$ cat src/rtl/float_stream_sorter.sv
// Streaming insertion sorter for sign/exponent/mantissa words.
// Loads up to K words, keeps them ordered on arrival, then drains in order.
module float_stream_sorter #(
  parameter int NK = 23,
  parameter int M  = 8,
  parameter int L  = NK + M + 1,
  parameter int K  = 10,
  parameter int CW = $clog2(K + 1)
) (
  input  logic          clk,
  input  logic          reset,
  input  logic          start,
  input  logic          descending,
  input  logic [L-1:0]  in_data,
  input  logic          in_valid,
  input  logic          in_last,
  output logic          in_ready,
  output logic [L-1:0]  out_data,
  output logic          out_valid,
  input  logic          out_ready,
  output logic          out_last,
  output logic [CW-1:0] count,
  output logic          busy,
  output logic          done
);

  typedef enum logic [1:0] {
    IDLE,
    LOAD,
    DRAIN
  } state_t;

  localparam logic [CW-1:0] KMAX = CW'(K);

  state_t        state_q, state_d;
  logic          mode_q, mode_d;
  logic [CW-1:0] cnt_q, cnt_d;
  logic [CW-1:0] rd_q, rd_d;
  logic          done_q, done_d;
  logic [L-1:0]  slot_q [K];
  logic [L-1:0]  slot_d [K];
  logic [K-1:0]  ahead;
  logic [L-1:0]  key_in;
  logic          accept;

  // Monotonic unsigned key: flip sign for positives, flip all for negatives.
  function automatic logic [L-1:0] key_f(input logic [L-1:0] w);
    return w[L-1] ? ~w : {1'b1, w[L-2:0]};
  endfunction

  assign key_in = key_f(in_data);

  // ahead[i]: held slot i stays in front of the new word (ties stay ahead).
  always_comb begin
    for (int i = 0; i < K; i++) begin
      if (mode_q) ahead[i] = key_f(slot_q[i]) >= key_in;
      else        ahead[i] = key_f(slot_q[i]) <= key_in;
      ahead[i] = ahead[i] && (CW'(i) < cnt_q);
    end
  end

  always_comb begin
    state_d   = state_q;
    mode_d    = mode_q;
    cnt_d     = cnt_q;
    rd_d      = rd_q;
    done_d    = 1'b0;
    slot_d    = slot_q;
    in_ready  = 1'b0;
    out_valid = 1'b0;
    out_data  = '0;
    out_last  = 1'b0;
    accept    = 1'b0;
    unique case (state_q)
      IDLE: begin
        if (start) begin
          mode_d  = descending;
          cnt_d   = '0;
          rd_d    = '0;
          state_d = LOAD;
        end
      end
      LOAD: begin
        in_ready = cnt_q < KMAX;
        accept   = in_valid && in_ready;
        if (accept) begin
          slot_d[0] = ahead[0] ? slot_q[0] : in_data;
          for (int i = 1; i < K; i++) begin
            if (!ahead[i])
              slot_d[i] = ahead[i-1] ? in_data : slot_q[i-1];
          end
          cnt_d = cnt_q + 1'b1;
          if (in_last || cnt_d == KMAX) state_d = DRAIN;
        end
      end
      DRAIN: begin
        out_valid = 1'b1;
        out_data  = slot_q[rd_q];
        out_last  = rd_q == cnt_q - 1'b1;
        if (out_ready) begin
          rd_d = rd_q + 1'b1;
          if (out_last) begin
            state_d = IDLE;
            done_d  = 1'b1;
          end
        end
      end
      default: state_d = IDLE;
    endcase
  end

  always_ff @(posedge clk or negedge reset) begin
    if (!reset) begin
      state_q <= IDLE;
      mode_q  <= 1'b0;
      cnt_q   <= '0;
      rd_q    <= '0;
      done_q  <= 1'b0;
      for (int i = 0; i < K; i++) slot_q[i] <= '0;
    end else begin
      state_q <= state_d;
      mode_q  <= mode_d;
      cnt_q   <= cnt_d;
      rd_q    <= rd_d;
      done_q  <= done_d;
      slot_q  <= slot_d;
    end
  end

  assign count = cnt_q;
  assign busy  = state_q != IDLE;
  assign done  = done_q;

endmodule
$ cat config.mk
export PLATFORM = ihp-sg13g2
export DESIGN_NAME = float_stream_sorter
export DESIGN_NICKNAME = d
export VERILOG_FILES = /design/src/rtl/float_stream_sorter.sv
export SDC_FILE = /design/constraint.sdc
export NUM_CORES = 1
export LEC_CHECK = 0
export BUFFER_PORTS_ARGS = -buffer_cell sg13g2_buf_2
export CORE_MARGIN = 20
export CORE_UTILIZATION = 37
export DETAILED_ROUTE_END_ITERATION = 10
export GPL_ROUTABILITY_DRIVEN = 0
export REMOVE_ABC_BUFFERS = 1
export SLEW_MARGIN = 30
export SYNTH_ARGS = -nofsm -noshare
export SYNTH_HDL_FRONTEND = slang
export SYNTH_SLANG_ARGS = --single-unit
$ cat constraint.sdc
create_clock -name clk -period 2.65 [get_ports clk]
set_clock_uncertainty 0.2 [all_clocks]
set_input_delay 0.1325 -clock clk [delete_from_list [all_inputs] [get_ports clk]]
set_output_delay 0.1325 -clock clk [all_outputs]
set_load 0.01 [all_outputs]
==> run summary, run 1 <==
Power Dens Cells = 563 mW/mm2
Buffers on Ports = 79
Synth Area per Inst = 14.0 um2
first-pass GRT wire length = 273000 um
WS Path Type = input port to flop
Yosys warning total = 1
diode count = 0
slowest CP cell = dlygate4sd3_1
die area = 0.216 mm2
Filler cells = 10800
Post-synth top cells = 486 x mux2_1, 482 x buf_1, 338 x o21ai_1
Final WS setup = -28.6 ps
Rel. slew slack = 81.7%
RSZ-0062 raised after global routing = yes
CTS Buf Count = 51
Metal3 global-route usage = 17.7%
flop2flop setup slack = 10 ps
critical path's largest stage delay = 360 ps
max cap viols = 0
fin area = 0.0778 mm2
placed cell areas = 0.0732 mm2
total vias in the final route = 38100
Starting Density = 37.5%
Total GRT Usage = 10.8%
Hold WC Path Type = input port to flop
WL/cell = 33.9 um
Multi-input gate area = 0.0420 mm2
vias in the first global route = 35800
HPWL after DPL = 157000 um
I/O pin count = 80
worst slew pin tran = 459 ps
DIE WIDTH = 465 um
worst hold start = in_data[13]
die boundary height = 465 um
Hold EP = slot_q[301]
failing checks = negative setup slack
clock sinks = 332
final setup fails = 41
Arr. time, crit path = 2650 ps
CP Launch Type = input port
DR vias/cell = 6.87
leak pwr = 6810 nW
initial antenna violation count = 0
Area Growth Syn to Fin = 16.4%
max-fanout violation count = 0
Setup crit end kind = flop
most frequent cell after synthesis = mux2_1
grt Metal4 use = 0.894%
layout cell share with drive strength beyond 1 = 12.4%
Worst path most repeated cell = buf_4
H-tree lvl count = 3
Worst R2R Start = slot_q[223]
Finished Layout Cells = 5543
sequential share of the synthesized area = 24.3%
Final Max Tran Viols = 0
Synth cell types = 36
flops & latches, synth = 332
worst r2r dst = slot_q[201]
DR pass1 iterations = 5
CP max FO = 6
post-route clock period utilization = 101%
GRT overflow = 0
worst path cell trace = dlygate4sd3_1 -> buf_4 -> buf_4 -> buf_2 -> o21ai_1 -> and4_1 -> a221oi_1 -> nand3_1 -> buf_4 -> a21oi_1 -> o21ai_1 -> a221oi_1 -> buf_1 -> nor2_2 -> buf_8 -> buf_8 -> mux2_1
main flop type after synthesis = dfrbpq_1
Cells after Synth = 4767
grt peak-use layer = Metal2
Metal2 Use GR = 25.3%
Pwr Total = 43.8 mW
area of the core region = 0.178 mm2
DRC viols = 0
CTS Buffer Depth = 3
Final Util = 43.7%
Peak Freq = 373 MHz
worst hold slack = 61.5 ps
Synth area leaders = dfrbpq_1 24%, mux2_1 13%, xnor2_1 6.3%, buf_1 5.2%, o21ai_1 4.6%
CTS tree = done
Layout Nets = 5577
worst vdd ir = 14600 uV
Final min period = 2680 ps
endpoints failing hold = 0
area share of the largest cell type after synthesis = 24.3%
clk slew on worst S/H paths = 30 ps
drt first-iter violations = 2852
Final ANT Viol Nets = 0
setup TNS after final layout = -404 ps
r2r worst-path depth = 17
largest net degree at the start of global routing = 9
Placement Rows = 111
Inst Count DP = 5394
status = finished, violations left
Critical Path RT = 2620 ps
register area = 0.0163 mm2
WL final = 188000 um
hold path depth = 3
tap cells = 0
Place WS = -423 ps
root cell of the clock tree = buf_16
Post-Synthesis Cell Area = 0.0669 mm2
Synth area leader = dfrbpq_1
Clk Latency, worst-skew pair = 300 ps
worst max path at each step:
stage,cells after the start,to,start
2_1_floorplan,5,slot_q[32],mode_q
3_3_place_gp,18,slot_q[32],in_data[31]
3_5_place_dp,19,slot_q[96],in_data[31]
4_1_cts,17,slot_q[253],in_data[19]
5_1_grt,18,slot_q[257],slot_q[319]
6_report,17,slot_q[201],in_data[1]
critical path, delay by kind of cell:
family          cells  cell delay, ps
simple gates        3             410
compound gates      5             730
mux                 1             140
buf+inv             8            1240
routing by layer:
metal / up-vias / wire length [um]
Metal4: 37 / 15400
Metal3: 1892 / 85200
Metal2: 17700 / 86700
Metal1: 18400 / -
Metal5: - / 669
report_power, final:
group	switching (mW)	total, mW	internal, mW
combinational	12.8	26.1	13.3
clock	1.71	4.85	3.13
sequential	2.57	12.9	10.3
total	17.0	43.8	26.8
state kept, by name, indices dropped and copies added, names as in the netlist:
register  flops
count         4
done          1
mode_q        1
rd_q          4
slot_q      320
state_q       2
cell usage in the layout (no fill, tap or decap), drive strengths merged:
master	synthesis	layout
buf	791	1554
mux2	486	486
o21ai	338	338
dfrbpq	332	332
nor2	316	316
xnor2	291	291
nand2	283	283
a22oi	267	267
a21oi	207	207
xor2	184	184
inv	161	162
a221oi	141	141
and2	131	131
nand3	115	115
nand4	113	113
nor2b	91	91
nor3	89	89
and3	78	78
nand2b	71	71
mux4	64	64
or2	57	57
and4	51	51
nor4	37	37
a21o	30	30
nand3b	20	20
or4	15	15
dlygate4sd3	0	11
or3	8	8
dlygate4sd2	0	1
cell families after synthesis:
logic type	synth area share (%)
and+or+nand+nor	20.0
AOI/OAI and AO/OA	15.4
buffers and inverters	13.1
muxes	16.8
xor gates and xnor gates	10.3
DFF	24.3
final cells by class:
class | count | area share [%]
multi-input combinational | 3483 | 54.0
sequential | 332 | 20.9
timing repair buffer | 1509 | 20.6
clock buffer | 57 | 3.32
inverter | 161 | 1.16
clock inverter | 1 | 0.0140
timing repair:
| item | 4_1_cts | 5_1_grt |
|---|---|---|
| hold endpoints to repair | 12 | 0 |
| pin swaps | 9 | 94 |
| setup endpoints to repair | 162 | 318 |
| hold buffers | 12 | 0 |
| setup buffers | 9 | 72 |
| resized for setup | 6 | 164 |
Power figures use the tool's default switching activity.
==> run 2: changes to the inputs <==
==> constraint.sdc (replaced) <==
create_clock -name clk -period 2.65 [get_ports clk]
set_clock_uncertainty 0.2 [all_clocks]
set_input_delay 0.265 -clock clk [delete_from_list [all_inputs] [get_ports clk]]
set_output_delay 0.265 -clock clk [all_outputs]
set_load 0.01 [all_outputs]
==> run 2 against run 1 <==
Effect of this change: the run still ends with negative setup slack unresolved; sequential cell count is the same; sequential power about the same; sequential share of layout area shrank 0.32 points; first-iteration DRC count rose by 3.3%.
==> run summary, run 2 (synthesized netlist as in run 1, its figures left out) <==
Power Dens Cells = 558 mW/mm2
worst slew pin tran = 423 ps
DRC viols = 0
Hold EP = count[2]
Hold WC Path Type = input port to flop
Setup crit end kind = flop
CP max FO = 8
hold path depth = 4
Layout Nets = 5669
max cap viols = 0
die boundary height = 465 um
die area = 0.216 mm2
Critical Path RT = 2630 ps
Clk Latency, worst-skew pair = 300 ps
total vias in the final route = 38400
worst hold start = in_valid
most frequent cells in the layout = 997 x buf_1, 484 x mux2_1, 338 x o21ai_1
HPWL after DPL = 157000 um
Starting Density = 37.5%
r2r worst-path depth = 17
WS Path Type = flop to flop
area of the core region = 0.178 mm2
leak pwr = 6760 nW
worst r2r dst = slot_q[230]
setup TNS after final layout = -711 ps
DR vias/cell = 6.82
worst vdd ir = 13700 uV
Final Max Tran Viols = 0
WL final = 190000 um
worst hold slack = 94.1 ps
CTS Buffer Depth = 3
CP Launch Type = flop
Final ANT Viol Nets = 0
root cell of the clock tree = buf_16
max-fanout violation count = 0
max FFs per register = 320
largest net degree at the start of global routing = 9
tap cells = 0
Final min period = 2690 ps
failing checks = negative setup slack
Rel. slew slack = 83.1%
Final Util = 44.4%
CTS tree = done
endpoints failing hold = 0
H-tree lvl count = 3
post-route clock period utilization = 101%
first-pass GRT wire length = 274000 um
Peak Freq = 372 MHz
layout cell share with drive strength beyond 1 = 12.7%
clock sinks = 332
status = finished, violations left
CTS Buf Count = 51
DR pass1 iterations = 5
Area Growth Syn to Fin = 18.2%
most common cell after layout, fill and taps aside = buf_1
Pwr Total = 44.1 mW
I/O pin count = 80
diode count = 0
GRT overflow = 0
largest register by flop count = slot_q
final setup fails = 47
clk slew on worst S/H paths = 30 ps
Final WS setup = -38.6 ps
Total GRT Usage = 10.9%
RSZ-0062 raised after global routing = yes
drt first-iter violations = 2947
DIE WIDTH = 465 um
Placement Rows = 111
flop2flop setup slack = -40 ps
initial antenna violation count = 0
WL/cell = 33.7 um
vias in the first global route = 36000
Place WS = -723 ps
Buffers on Ports = 79
Arr. time, crit path = 2670 ps
Worst R2R Start = slot_q[287]
-- run 2: changes by cell type in the layout (fill, tap and decap cells not counted), moves of 3 or more --
cell | before | now
buf_1 | 932 | 997
nand2_1 | 262 | 281
nand2_2 | 21 | 2
buf_8 | 162 | 177
buf_2 | 287 | 297
buf_16 | 89 | 97
a21oi_1 | 201 | 196
a21oi_2 | 6 | 11
dlygate4sd3_1 | 11 | 6
nor3_1 | 85 | 82
nor3_2 | 4 | 7
nor4_1 | 27 | 24
nor4_2 | 10 | 13
-- run 2: cell type report --
cell class	count	area, um2
repair buffers	1601	17200
flip-flops and latches	332	16300
clock buffers	57	2590
multi-input cells	3483	42000
clock inverters	1	10.9
fillers	10800	99200
inverters	161	898
-- run 2: through the flow --
| step | area, um2 | instances |
|---|---|---|
| 6_report | 79100 | 5635 |
| 5_1_grt | 79100 | 5635 |
| 4_1_cts | 77100 | 5554 |
| 3_5_place_dp | 73900 | 5461 |
| 3_3_place_gp | 73900 | 5459 |
| 2_1_floorplan | 59000 | 3976 |
-- run 2: per-layer routing --
metal / GRT usage, % / vias to the layer above / wire (um)
Metal2: 25.4 / 17800 / 88700
Metal1: - / 18600 / -
Metal4: 0.902 / 42 / 14700
Metal5: 0.0140 / - / 332
Metal3: 17.9 / 1952 / 86200
-- run 2: worst max path at each step --
stage / start / end / slack (ps) / depth (start not counted)
after floorplan: mode_q / slot_q[32] / -3820 / 5
after global placement: in_data[31] / slot_q[63] / -650 / 20
after detailed placement: in_data[31] / slot_q[49] / -720 / 19
after CTS: slot_q[287] / slot_q[230] / -20 / 15
after global routing: slot_q[287] / slot_q[240] / -150 / 15
final: slot_q[287] / slot_q[230] / -40 / 17
-- run 2: critical path, cell delays in order, from the launching register on --
cell,delay (ps)
dfrbpq_2,220
xor2_1,180
buf_1,110
buf_1,70
buf_1,70
buf_1,120
xnor2_1,130
nor4_2,180
nand4_1,130
buf_2,110
or2_1,130
or2_1,120
a221oi_1,170
buf_2,160
buf_8,110
buf_16,80
mux2_1,160
mux2_1,120
-- run 2: where the power goes --
group	internal (mW)	total (mW)	switching (mW)
clock network	3.13	4.87	1.74
registers	10.3	12.9	2.53
logic	13.5	26.4	12.8
-- run 2: repair_timing --
| item | CTS | global route |
|---|---|---|
| pin swaps | 28 | 153 |
| resized for setup | 45 | 148 |
| setup endpoints to repair | 316 | 316 |
| hold buffers | 5 | 1 |
| hold endpoints to repair | 5 | 2 |
| setup buffers | 30 | 85 |
